<file path="src/rtl/dec_scan_n.sv">
// dec_scan_n: parametrised N-to-2^N decoder with registered one-hot (or
// one-cold) outputs. Direct mode decodes the select input one clock later;
// scan mode walks the outputs from index 0 up to 'last' at a prescaled rate,
// for digit or row multiplexing of downstream banks.
module dec_scan_n #(
  parameter int N          = 3,
  parameter int DIV        = 4,
  parameter bit ACTIVE_LOW = 1'b0
) (
  input  logic              clk,
  input  logic              rst,
  input  logic              en,
  input  logic              mode,
  input  logic [N-1:0]      A,
  input  logic [N-1:0]      last,
  output logic [(1<<N)-1:0] D,
  output logic [N-1:0]      idx,
  output logic              wrap
);

  localparam int W  = 1 << N;
  // A DIV of 1 still gets a one-bit prescaler; it simply never counts.
  localparam int PW = (DIV > 1) ? $clog2(DIV) : 1;

  localparam logic [PW-1:0] PRE_LAST = PW'(DIV - 1);
  localparam logic [W-1:0]  INACTIVE = ACTIVE_LOW ? {W{1'b1}} : {W{1'b0}};

  logic [W-1:0]  d_q,    d_n;
  logic [N-1:0]  idx_q,  idx_n;
  logic          wrap_q, wrap_n;
  logic [PW-1:0] pre_q,  pre_n;
  logic          mode_q, mode_n;

  // One-hot image of an index, before polarity is applied.
  function automatic logic [W-1:0] onehot(input logic [N-1:0] i);
    logic [W-1:0] v;
    v    = '0;
    v[i] = 1'b1;
    return v;
  endfunction

  // Apply the output polarity: active-low banks see the one-cold inverse.
  function automatic logic [W-1:0] polar(input logic [W-1:0] v);
    return ACTIVE_LOW ? ~v : v;
  endfunction

  // Next-state selection: enable freezes everything except the outputs,
  // which go inactive; otherwise direct decode, scan entry, or scan step.
  // D is always derived from the next index so D and idx can never skew.
  always_comb begin
    idx_n  = idx_q;
    pre_n  = pre_q;
    mode_n = mode_q;
    wrap_n = 1'b0;
    d_n    = INACTIVE;

    if (en) begin
      mode_n = mode;
      if (!mode) begin
        idx_n = A;
        pre_n = '0;
      end else if (!mode_q) begin
        idx_n = '0;
        pre_n = '0;
      end else if (pre_q == PRE_LAST) begin
        pre_n = '0;
        // Using >= means a shrunken 'last' below the current index wraps
        // on the next step instead of climbing past the new limit.
        if (idx_q >= last) begin
          idx_n  = '0;
          wrap_n = 1'b1;
        end else begin
          idx_n = idx_q + N'(1);
        end
      end else begin
        pre_n = pre_q + PW'(1);
      end
      d_n = polar(onehot(idx_n));
    end
  end

  // State and output registers with asynchronous return to the idle pattern.
  always_ff @(posedge clk or posedge rst) begin
    if (rst) begin
      d_q    <= INACTIVE;
      idx_q  <= '0;
      wrap_q <= 1'b0;
      pre_q  <= '0;
      mode_q <= 1'b0;
    end else begin
      d_q    <= d_n;
      idx_q  <= idx_n;
      wrap_q <= wrap_n;
      pre_q  <= pre_n;
      mode_q <= mode_n;
    end
  end

  assign D    = d_q;
  assign idx  = idx_q;
  assign wrap = wrap_q;

endmodule

</file>
<file path="config.mk">
export PLATFORM = ihp-sg13g2
export DESIGN_NAME = dec_scan_n
export DESIGN_NICKNAME = d
export VERILOG_FILES = /design/src/rtl/dec_scan_n.sv
export SDC_FILE = /design/constraint.sdc
export NUM_CORES = 1
export LEC_CHECK = 0
export BUFFER_PORTS_ARGS = -buffer_cell sg13g2_buf_4
export CORE_AREA = 20 20 83 86
export CTS_CLUSTER_DIAMETER = 120
export CTS_CLUSTER_SIZE = 5
export DETAILED_ROUTE_END_ITERATION = 7
export DIE_AREA = 0 0 103 106
export GPL_ROUTABILITY_DRIVEN = 1
export HOLD_SLACK_MARGIN = 0.05
export PLACE_DENSITY = 0.57
export SLEW_MARGIN = 20
export SYNTH_ARGS = -nofsm -noshare
export SYNTH_HDL_FRONTEND = slang
export SYNTH_SLANG_ARGS = --single-unit
export TNS_END_PERCENT = 20
</file>
<file path="constraint.sdc">
create_clock -name clk -period 1.41 [get_ports clk]
set_input_delay 0.141 -clock clk [delete_from_list [all_inputs] [get_ports clk]]
set_output_delay 0.141 -clock clk [all_outputs]
set_load 0.03 [all_outputs]
</file>
; ---- Yosys cells after proc, flatten, opt, wreduce, memory -nomap -nowiden
; Index checks and enable logic that the tools add are counted.
[totals]
regBits = 15
inputBits = 10
elab_cells = 28
out_inout_bits = 12
[classes]
n_mux = 16
n_addsub = 2
eq_ne = 1
n_reduce_logical = 1
n_lt_le_gt_ge = 3
[ops]
columns = op, count
row1 = $mux W3, 5
row2 = $mux W8, 1
row3 = $mux W1, 6
row4 = $mux W2, 3
row5 = $lt A3 B4 Y1 const B, 1
row6 = $add A3 B1 Y3 const B, 1
row7 = $demux W1 S3, 1
row8 = $ge A3 B1 Y1 const B, 1
row9 = $ge A3 B3 Y1, 1
row10 = $add A2 B1 Y2 const B, 1
row11 = $eq A2 B2 Y1 const B, 1
row12 = $logic_and A1 B1 Y1, 1

; ---- Longest topological paths before layout
; Gate-level depths: netlist of run 1.
[depth]
word_depth = 11
mapped_depth = 5
ltp_nobuf = 5

; ---- Worst setup path after synthesis of run 1
; No wires, ideal clock.
[synth_path]
kind = reg-to-reg
from = register idx_q[1], in the netlist idx[1]
to = register d_q[4], in the netlist D[4]
required_ps = 1276
setup_time_ps = 134
path_slack_ps = 360
arrival_time_ps = 916
path_buffers = 0
stages_incl_launch_ff = 6
path_cell_list = dfrbpq_1 > nand4_1 > xor2_1 > o21ai_1 > nand3_1 > nor3_1
[synth_between]
elab_chain_cells = 11
elab_cells_between_ends = 13
classes_between = add/sub (1) / order compare (3) / mux (8) / reduce/logical (1)
[synth_lines]
columns = item, line_no
row1 = start: declaration, 29  ; logic [N-1:0] idx_q, idx_n;
row2 = start signal: assignment, 92  ; idx_q <= idx_n;
row3 = $add A3 B1 Y3 / $ge A3 B3 Y1 (equally long branches), "73, 69"
row4 = $mux W3, 69  ; if (idx_q >= last) begin
row5 = $mux W3 (*), 65  ; end else if (pre_q == PRE_LAST) begin
row6 = $mux W3 (*), 62  ; end else if (!mode_q) begin
row7 = $mux W3 (*), 59  ; if (!mode) begin
row8 = $mux W3 (*), 57  ; if (en) begin
row9 = $lt A3 B4 Y1 (not written as such) / $ge A3 B1 Y1 (equally long branches), 38  ; v[i] = 1'b1;
row10 = $logic_and A1 B1 Y1 (not written as such), 38
row11 = $mux W1 (not written as such), 38
row12 = $demux W1 S3 (*), 38
row13 = $mux W8 (*), 57
row14 = named net d_n[4], 28  ; logic [W-1:0] d_q, d_n;
row15 = end signal: assignment, 91  ; d_q <= d_n;
row16 = end: declaration, 28
; The timed path passes the listed nets; every way through them passes the cells marked *. The select of a mux whose other input is x is not followed.
; A chain may end at the register's enable or synchronous reset.

; ---- Worst setup path after layout of run 1
[layout_path]
from = register idx_q[1], in the netlist idx[1]
to = register d_q[7], in the netlist D[7]
; Same word-level chain as after synthesis.

==> impl_metrics.env, run 1 <==
export IMPL_wl_metal3_um=1220
export IMPL_cpPeakStageDelay_ns=0.28
export IMPL_clk_latency_ns=0.19
export IMPL_avgSynthCellArea_sq_um=17.5
export IMPL_grt_pass1_vias=640
export IMPL_cp_arrival_ns=1.18
export IMPL_drc_errors=0
export IMPL_finalHoldViolCount=0
export IMPL_wl_metal2_um=1260
export IMPL_rows=16
export IMPL_taps=0
export IMPL_drtAntennaViolNets=0
export IMPL_die_width_um=103
export IMPL_yosysUniqueCellTypes=20
export IMPL_multi_input_area_sq_um=506
export IMPL_drive_gt1_frac=0.277
export IMPL_drt_pass1_iterations=3
export IMPL_die_area_sq_mm=0.0109
export IMPL_regArea_sq_um=735
export IMPL_synth_seq_cells=15
export IMPL_hold_slack_ns=0.121
export IMPL_grt_pass1_wl_um=4060
export IMPL_crit_chain="nand4_1 -> xor2_1 -> o21ai_1 -> nand3_1 -> nor3_1"
export IMPL_synth_nets=83
export IMPL_design_area_sq_mm=0.00163
export IMPL_postCtsSetupRepairBufs=0
export IMPL_netlist_area_leader_share=0.575
export IMPL_netlist_area_sq_mm=0.00128
export IMPL_wl_metal4_um=8
export IMPL_slowest_stage="dfrbpq_1"
export IMPL_port_buffers=21
export IMPL_ioPinCount=22
export IMPL_htreeDepth=2
export IMPL_area_growth_pct=28.0
export IMPL_cts_hold_buf=0
export IMPL_dp_slack_ns=0.307
export IMPL_leakage_nw=144
export IMPL_clock_fmax_ghz=0.882
export IMPL_hold_path_class="input pin to flop"
export IMPL_diodes=0
export IMPL_startpoint_type="flop"
export IMPL_powerDensity_mw_per_mm2=558
export IMPL_status="finished clean"
export IMPL_yosys_area_top_type="dfrbpq_1"
export IMPL_yosys_warnings=1
export IMPL_wirelength_um=2490
export IMPL_period_minus_slack_ns=1.13
export IMPL_critPathBufInv=0
export IMPL_grt_ovfl_total=0
export IMPL_fin_nets=112
export IMPL_clock_path_buffers=2
export IMPL_ys_seq_area_frac=0.575
export IMPL_cp_data_required_time_ns=1.45
export IMPL_antenna_found_initial=0
export IMPL_cap_viol_max_count=0
export IMPL_final_common_cell="buf_4"
export IMPL_cts_tree="done"
export IMPL_drv_fanout=0
export IMPL_grt_util_all_layers=0.0357
export IMPL_grt_max_degree=9
export IMPL_tns_ns=0
export IMPL_vias=600
export IMPL_drtIter0Drc=43
export IMPL_fillCellCount=227
export IMPL_max_slew_margin=0.919
export IMPL_skew_ns=0.00870
export IMPL_tightest_slew_ns=0.202
export IMPL_worstSetupPathType="flop to flop"
export IMPL_ys_top_cells_by_area="dfrbpq_1, nor3_1, nand2_1"
export IMPL_cts_sinks=15
export IMPL_ctsResizeCount=0
export IMPL_rsz0062_at_grt="no"
export IMPL_most_common_layout_cells="buf_4, dfrbpq_1, nor3_1, nand2_1, buf_2"
export IMPL_place_area_sq_mm=0.00158
export IMPL_p_total_w=0.000913
export IMPL_end_kind="flop"
export IMPL_via_per_inst=5.94
export IMPL_routedWlPerCell_um=24.7
export IMPL_initial_core_util=0.338
export IMPL_setup_violations=0
export IMPL_dpl_hpwl_um=1960
export IMPL_place_gp_congestion=0.540
export IMPL_top_layer_used="Metal4"
export IMPL_path_clk_slew_ns=0.05
export IMPL_finalCritPeriodShare=0.804
export IMPL_r2r_slack_ns=0.28
export IMPL_synthesis_instances=73
export IMPL_path_delay_family="simple AND/OR/NAND/NOR gates"
export IMPL_fp_dieH_um=106
export IMPL_core_sq_mm=0.00377
export IMPL_cp_max_fo=8
export IMPL_worst_slack_ns=0.276
export IMPL_slew_viol_final=0
export IMPL_numCtsBuffers=5
export IMPL_ir_worst_vdd_uv=2140
export IMPL_cts_root_buf="buf_2"
## layer usage
| metal | vias to the layer above | GRT usage |
|---|---|---|
| Metal1 | 321 | - |
| Metal2 | 275 | 0.0887 |
| Metal3 | 4 | 0.0586 |
| Metal4 | 0 | 0 |
| Metal5 | - | 0 |
## final timing paths
| path | endpoint | startpoint | depth (start not counted) |
|---|---|---|---|
| setup / recovery | D[7] | idx[1] | 5 |
| max in group asynchronous | D[1] | rst | 3 |
| hold / removal | idx[1] | en | 2 |
| min in group asynchronous | pre_q[0] | rst | 2 |
| hold reg to reg | pre_q[1] | pre_q[1] | 2 |
| setup reg to reg | D[7] | idx[1] | 5 |
## report_power, final
| part | switching [W] | internal, W |
|---|---|---|
| logic | 0.0000671 | 0.0000556 |
| clock network | 0.0000941 | 0.0000721 |
| registers | 0.0000190 | 0.000605 |
## synth_stat cells
cell type	n
a21o_1	3
nor2_1	3
or4_1	1
a21oi_1	4
xor2_1	1
a22oi_1	2
mux2_1	1
nor2b_1	4
inv_1	4
nand2b_1	4
and2_1	3
buf_4	1
dfrbpq_1	15
nand4_1	3
nand3_1	2
o21ai_1	4
or2_1	1
nand2_1	6
nor3_1	10
nand2_2	1
## per-stage QoR
step,std cells,util
floorplan,73,-
global placement,95,0.420
detailed placement,95,0.420
CTS,101,0.433
global route,101,0.433
finish,101,0.433
## logic make-up after synthesis
group,synth area share
AND/OR/NAND/NOR,0.267
flip-flops,0.575
AO/OA/AOI/OAI,0.104
buffers and inverters,0.0284
XOR/XNOR,0.0114
multiplexers,0.0142
## worst reg2reg max path, stage delays in order (launching register included)
cell	delay (ns)
dfrbpq_1	0.28
nand4_1	0.17
xor2_1	0.13
o21ai_1	0.12
nand3_1	0.18
nor3_1	0.11
## sequential cells by signal, indices dropped and copies added, names as in the netlist
register	flops
D	8
mode_q	1
wrap	1
idx	3
pre_q	2
## area by class of cell
type                            count  share of cell area
Inverter                            4              0.0133
Clock inverter                      1             0.00333
Multi-Input combinational cell     53               0.310
Sequential cell                    15               0.450
Timing Repair Buffer               23               0.196
Clock buffer                        5              0.0277
(Power assumes the default switching activity.)
==> run 2, diff against run 1 <==
ABC_AREA = 1   (was default)
PLACE_DENSITY = 0.58   (was 0.57)
clock period = 1.1 ns   (was 1.41 ns; I/O delays follow)
==> run 2 against run 1 <==
  * Worst setup slack lost 0.14 ns
  * Final area grew 4.0%
  * Die area is the same
  * Synthesized area grew 3.4%
  * Core utilization grew 1.7 points
  * Combinational power grew 69%
  * First-iteration DRC count shrank 58%
  * Critical path depth grew 1
  * Highest routed layer unchanged
==> impl_metrics.env, run 2 <==
export IMPL_worstSetupPathType="flop to flop"
export IMPL_cts_root_buf="buf_2"
export IMPL_fillCellCount=232
export IMPL_worst_slack_ns=0.136
export IMPL_synthesis_instances=84
export IMPL_ys_top_cells_by_count="nand2_1, dfrbpq_1, nor2_1"
export IMPL_yosys_area_top_type="dfrbpq_1"
export IMPL_fin_nets=123
export IMPL_netlist_area_sq_mm=0.00132
export IMPL_numCtsBuffers=5
export IMPL_powerDensity_mw_per_mm2=736
export IMPL_antenna_found_initial=0
export IMPL_htreeDepth=2
export IMPL_tightest_slew_ns=0.244
export IMPL_initial_core_util=0.350
export IMPL_period_minus_slack_ns=0.964
export IMPL_dp_slack_ns=0.135
export IMPL_taps=0
export IMPL_hold_path_class="input pin to flop"
export IMPL_synth_comb_area_leader="simple AND/OR/NAND/NOR gates"
export IMPL_max_slew_margin=0.903
export IMPL_drv_fanout=0
export IMPL_drc_errors=0
export IMPL_synth_most_common_cell="nand2_1"
export IMPL_most_common_layout_cells="buf_4, nand2_1, dfrbpq_1, nor2_1, nand2_2"
export IMPL_multi_input_area_sq_um=519
export IMPL_yosysUniqueCellTypes=17
export IMPL_grt_pass1_wl_um=4000
export IMPL_final_common_cell="buf_4"
export IMPL_yosys_area_share_simple=0.299
export IMPL_cap_viol_max_count=0
export IMPL_via_per_inst=5.00
export IMPL_ys_flop_type="dfrbpq_1"
export IMPL_status="finished clean"
export IMPL_vias=560
export IMPL_grt_max_degree=9
export IMPL_synth_xor_area_frac=0.0220
export IMPL_setup_violations=0
export IMPL_die_area_sq_mm=0.0109
export IMPL_cp_max_fo=5
export IMPL_grt_ovfl_total=0
export IMPL_finalHoldViolCount=0
export IMPL_port_buffers=21
export IMPL_regArea_sq_um=735
export IMPL_place_gp_congestion=0.488
export IMPL_synth_compound_area_frac=0.0714
export IMPL_core_sq_mm=0.00377
export IMPL_rows=16
export IMPL_die_width_um=103
export IMPL_cts_sinks=15
export IMPL_synth_nets=94
export IMPL_yosys_warnings=1
export IMPL_clk_latency_ns=0.18
export IMPL_grt_pass1_vias=659
export IMPL_fp_dieH_um=106
export IMPL_startpoint_type="flop"
export IMPL_drt_pass1_iterations=4
export IMPL_rsz0062_at_grt="yes"
export IMPL_area_growth_pct=28.7
export IMPL_synthMuxAreaShare=0
export IMPL_drive_gt1_frac=0.384
export IMPL_ir_worst_vdd_uv=3370
export IMPL_fin_util=0.450
export IMPL_diodes=0
export IMPL_cts_tree="done"
export IMPL_dpl_hpwl_um=1920
export IMPL_ys_top_cells_by_area="dfrbpq_1, nand2_1, nor2_1"
export IMPL_grt_util_all_layers=0.0357
export IMPL_cp_arrival_ns=1.02
export IMPL_ioPinCount=22
export IMPL_avgSynthCellArea_sq_um=15.7
export IMPL_skew_ns=0.00312
export IMPL_drtAntennaViolNets=0
export IMPL_drtIter0Drc=18
export IMPL_netlist_area_leader_share=0.556
export IMPL_slew_viol_final=0
export IMPL_path_clk_slew_ns=0.05
export IMPL_routedWlPerCell_um=20.8
export IMPL_ys_seq_area_frac=0.556
export IMPL_clock_fmax_ghz=1.04
export IMPL_wl_metal4_um=61
export IMPL_end_kind="flop"
export IMPL_clock_path_buffers=2
export IMPL_synth_seq_cells=15
export IMPL_wl_metal2_um=1230
export IMPL_leakage_nw=140
export IMPL_finalCritPeriodShare=0.877
export IMPL_largest_reg_flops=8
export IMPL_wirelength_um=2330
export IMPL_cp_data_required_time_ns=1.16
export IMPL_wl_metal3_um=1040
## run 2: changes by cell type after synthesis, moves of 2 or more
| cell | delta |
|---|---|
| nor3_1 | -9 |
| xnor2_1 | +2 |
| inv_2 | +3 |
| nand2_1 | +12 |
| nor2_1 | +11 |
| and2_1 | -3 |
| nor2b_1 | -2 |
| nand4_1 | -3 |
| a21oi_2 | +2 |
| nand2_2 | +8 |
| inv_1 | +3 |
| nand2b_1 | -4 |
| o21ai_1 | -3 |
| a21o_1 | -3 |
## run 2: path summary, 6_finish.rpt
path                               start       end  slack, ns  cells past startpoint
min in group asynchronous            rst  pre_q[1]       0.33                      2
worst min register to register    mode_q    mode_q       0.30                      2
max in group asynchronous            rst      D[5]       0.65                      3
worst max register to register  pre_q[0]      D[0]       0.14                      6
worst max-delay path            pre_q[0]      D[0]       0.14                      6
worst min-delay path                  en    idx[2]       0.10                      2
## run 2: repair_timing
| action | 4_1_cts | 5_1_grt |
|---|---|---|
| gates resized for setup | 0 | 0 |
| hold buffers | 0 | 0 |
| setup endpoints to repair | 0 | 2 |
| setup buffers | 0 | 0 |
## run 2: cells by family after synthesis
family / count (synthesis)
XOR/XNOR: 2
AND/OR/NAND/NOR: 47
flip-flops: 15
buffers and inverters: 11
AO/OA/AOI/OAI: 9
## run 2: routing by layer
| layer | part of all wire | up-vias | global-route usage |
|---|---|---|---|
| Metal2 | 0.53 | 224 | 0.0906 |
| Metal3 | 0.44 | 10 | 0.0573 |
| Metal4 | 0.026 | 0 | 0 |
| Metal1 | - | 326 | - |
| Metal5 | 0 | - | 0 |
## run 2: cell type report
| type | count | share of cell area |
|---|---|---|
| clock buffer | 5 | 0.0267 |
| clock inverter | 1 | 0.00320 |
| inverter | 10 | 0.0352 |
| multi-input combinational | 58 | 0.305 |
| sequential | 15 | 0.432 |
| timing repair buffer | 23 | 0.197 |
## run 2: worst max-delay path, stage by stage (launching register included)
cell	delay, ns
dfrbpq_1	0.21
nand2_2	0.10
nor3_2	0.12
xnor2_1	0.10
a21oi_1	0.15
nand2_1	0.10
nor2_1	0.06
## run 2: through the flow
| stage | std cells | cell area [sq um] | hold slack (ns) | TNS (ns) | total power (W) |
|---|---|---|---|---|---|
| after floorplan | 84 | 1320 | 0.235 | 0 | 0.000974 |
| after global placement | 106 | 1650 | 0.281 | 0 | 0.00105 |
| after CTS | 112 | 1700 | 0.0962 | 0 | 0.00127 |
| after global routing | 112 | 1700 | 0.0934 | -0.00591 | 0.00132 |
| after detailed placement | 106 | 1650 | 0.284 | 0 | 0.00106 |
| final | 112 | 1700 | 0.104 | 0 | 0.00125 |
## run 2: where the power goes
part           switching (W)  total [W]  internal [W]
Combinational       0.000118   0.000208     0.0000904
Sequential         0.0000259   0.000834      0.000808
Clock               0.000117   0.000209     0.0000923
==> run 3, diff against run 2 <==
ABC_AREA = default   (was 1)
PLACE_DENSITY = 0.57   (was 0.58)
==> run 3 against run 2 <==
  * Total power is 4.2% lower
  * Final area is 2.5% higher
  * Wire length is 11% higher
  * Sequential cell count stayed put
  * Combinational power is 10% lower
  * Worst setup slack worse by 0.047 ns
  * Worst hold slack worse by 0.0030 ns
  * Critical path type unchanged
  * Critical endpoint is now D[4]
  * Highest routed layer unchanged
==> impl_metrics.env, run 3 (synthesized netlist as in run 1, its figures left out) <==
export IMPL_clk_latency_ns=0.19
export IMPL_intPower_w=0.000957
export IMPL_crit_end="D[4]"
export IMPL_core_sq_mm=0.00377
export IMPL_cp_max_fo=5
export IMPL_fin_util=0.462
export IMPL_taps=0
export IMPL_port_buffers=21
export IMPL_powerDensity_mw_per_mm2=688
export IMPL_cap_viol_max_count=0
export IMPL_clock_fmax_ghz=0.989
export IMPL_wl_metal3_um=1310
export IMPL_seqPwrFrac=0.664
export IMPL_most_common_layout_cells="buf_4, dfrbpq_1, buf_1, nor3_1"
export IMPL_clock_path_buffers=2
export IMPL_hold_start="en"
export IMPL_drive_gt1_frac=0.333
export IMPL_numCtsBuffers=5
export IMPL_ir_worst_vdd_uv=2320
export IMPL_drtAntennaViolNets=0
export IMPL_startpoint_type="flop"
export IMPL_worstReg2RegEnd="D[4]"
export IMPL_p_total_w=0.00120
export IMPL_dpl_hpwl_um=1980
export IMPL_critPathBufInv=1
export IMPL_area_growth_pct=36.4
export IMPL_instances_no_fill=111
export IMPL_path_depth=6
export IMPL_vias=635
export IMPL_final_common_cell="buf_4"
export IMPL_r2r_start="pre_q[0]"
export IMPL_grt_util_all_layers=0.0366
export IMPL_fillCellCount=230
export IMPL_skew_ns=0.00656
export IMPL_worst_r2r_path_depth=6
export IMPL_status="finished clean"
export IMPL_path_clk_slew_ns=0.05
export IMPL_cts_hold_buf=0
export IMPL_cpPeakStageDelay_ns=0.21
export IMPL_diodes=0
export IMPL_drc_errors=0
export IMPL_grt_ovfl_total=0
export IMPL_cp_arrival_ns=1.06
export IMPL_power_frac_comb=0.156
export IMPL_period_minus_slack_ns=1.01
export IMPL_fin_nets=122
export IMPL_slew_viol_final=0
export IMPL_path_delay_family="simple AND/OR/NAND/NOR gates"
export IMPL_routedWlPerCell_um=23.4
export IMPL_drv_fanout=0
export IMPL_end_kind="flop"
export IMPL_die_area_sq_mm=0.0109
export IMPL_via_per_inst=5.72
export IMPL_largest_reg_flops=8
export IMPL_finalCritPeriodShare=0.920
export IMPL_dp_cells=99
export IMPL_tightest_slew_ns=0.223
export IMPL_r2r_slack_ns=0.09
export IMPL_wl_metal2_um=1220
export IMPL_switching_share=0.201
export IMPL_grt_max_degree=8
export IMPL_fp_dieH_um=106
export IMPL_hold_slack_ns=0.101
export IMPL_htreeDepth=2
export IMPL_wirelength_um=2590
export IMPL_cp_data_required_time_ns=1.15
export IMPL_slowest_stage="dfrbpq_2"
export IMPL_wl_metal4_um=60
export IMPL_grt_pass1_vias=674
export IMPL_drtIter0Drc=64
export IMPL_hold_path_class="input pin to flop"
export IMPL_cts_sinks=15
export IMPL_finalHoldViolCount=0
export IMPL_rows=16
export IMPL_clockPowerShare=0.180
export IMPL_switching_power_w=0.000241
export IMPL_drt_pass1_iterations=4
export IMPL_worstSetupPathType="flop to flop"
export IMPL_grt_pass1_wl_um=4080
export IMPL_crit_chain="nand4_1 -> xor2_1 -> o21ai_1 -> nand3_1 -> buf_4 -> nor3_1"
export IMPL_tns_ns=0
export IMPL_initial_core_util=0.338
export IMPL_max_slew_margin=0.911
export IMPL_setup_violations=0
export IMPL_ioPinCount=22
export IMPL_antenna_found_initial=0
export IMPL_leakage_nw=138
export IMPL_die_width_um=103
export IMPL_cts_root_buf="buf_2"
export IMPL_cts_tree="done"
export IMPL_startpoint="pre_q[0]"
export IMPL_place_gp_congestion=0.546
-- run 3: how the worst min path moves through the flow --
| stage | endpoint | slack, ns | cells after the start |
|---|---|---|---|
| 2_1_floorplan | mode_q | 0.24 | 1 |
| 3_3_place_gp | idx[0] | 0.29 | 2 |
| 3_5_place_dp | idx[0] | 0.29 | 2 |
| 4_1_cts | idx[0] | 0.09 | 2 |
| 5_1_grt | idx[0] | 0.09 | 2 |
| 6_report | idx[0] | 0.10 | 2 |
-- run 3: worst register-to-register path: stages (launching register included) --
cell and delay, ns:
dfrbpq_2 0.21, nand4_1 0.13, xor2_1 0.12, o21ai_1 0.13
nand3_1 0.11, buf_4 0.11, nor3_1 0.07
-- run 3: what timing repair did --
action	in CTS	in global routing
gates resized for setup	0	8
setup endpoints to repair	0	10
setup buffers	0	6
-- run 3: area by class of cell --
cell class              count  area [sq um]  share of cell area
inverters                   4          21.8              0.0125
flip-flops and latches     15           742               0.426
multi-input cells          53           526               0.302
repair buffers             33           401               0.230
clock inverters             1          5.44             0.00313
clock buffers               5          45.4              0.0260
-- run 3: power by group through the flow --
stage | registers, W | logic [W] | clock network [W]
floorplan | 0.000826 | 0.0000695 | 0
global placement | 0.000803 | 0.000171 | 0
detailed placement | 0.000804 | 0.000169 | 0
CTS | 0.000793 | 0.000170 | 0.000222
global route | 0.000798 | 0.000206 | 0.000246
finish | 0.000796 | 0.000187 | 0.000216
-- run 3: through the flow --
stage          worst slack [ns]  cell area, sq um
2_1_floorplan            0.0505              1280
3_5_place_dp             0.0657              1610
5_1_grt                 -0.0267              1740
3_3_place_gp             0.0412              1610
4_1_cts                  0.0414              1660
6_report                 0.0885              1740
-- run 3: layer usage --
layer   vias up  track usage  share of wire
Metal5        -            0              0
Metal4        0            0          0.023
Metal3       15       0.0639           0.51
Metal2      278       0.0855           0.47
Metal1      342            -              -
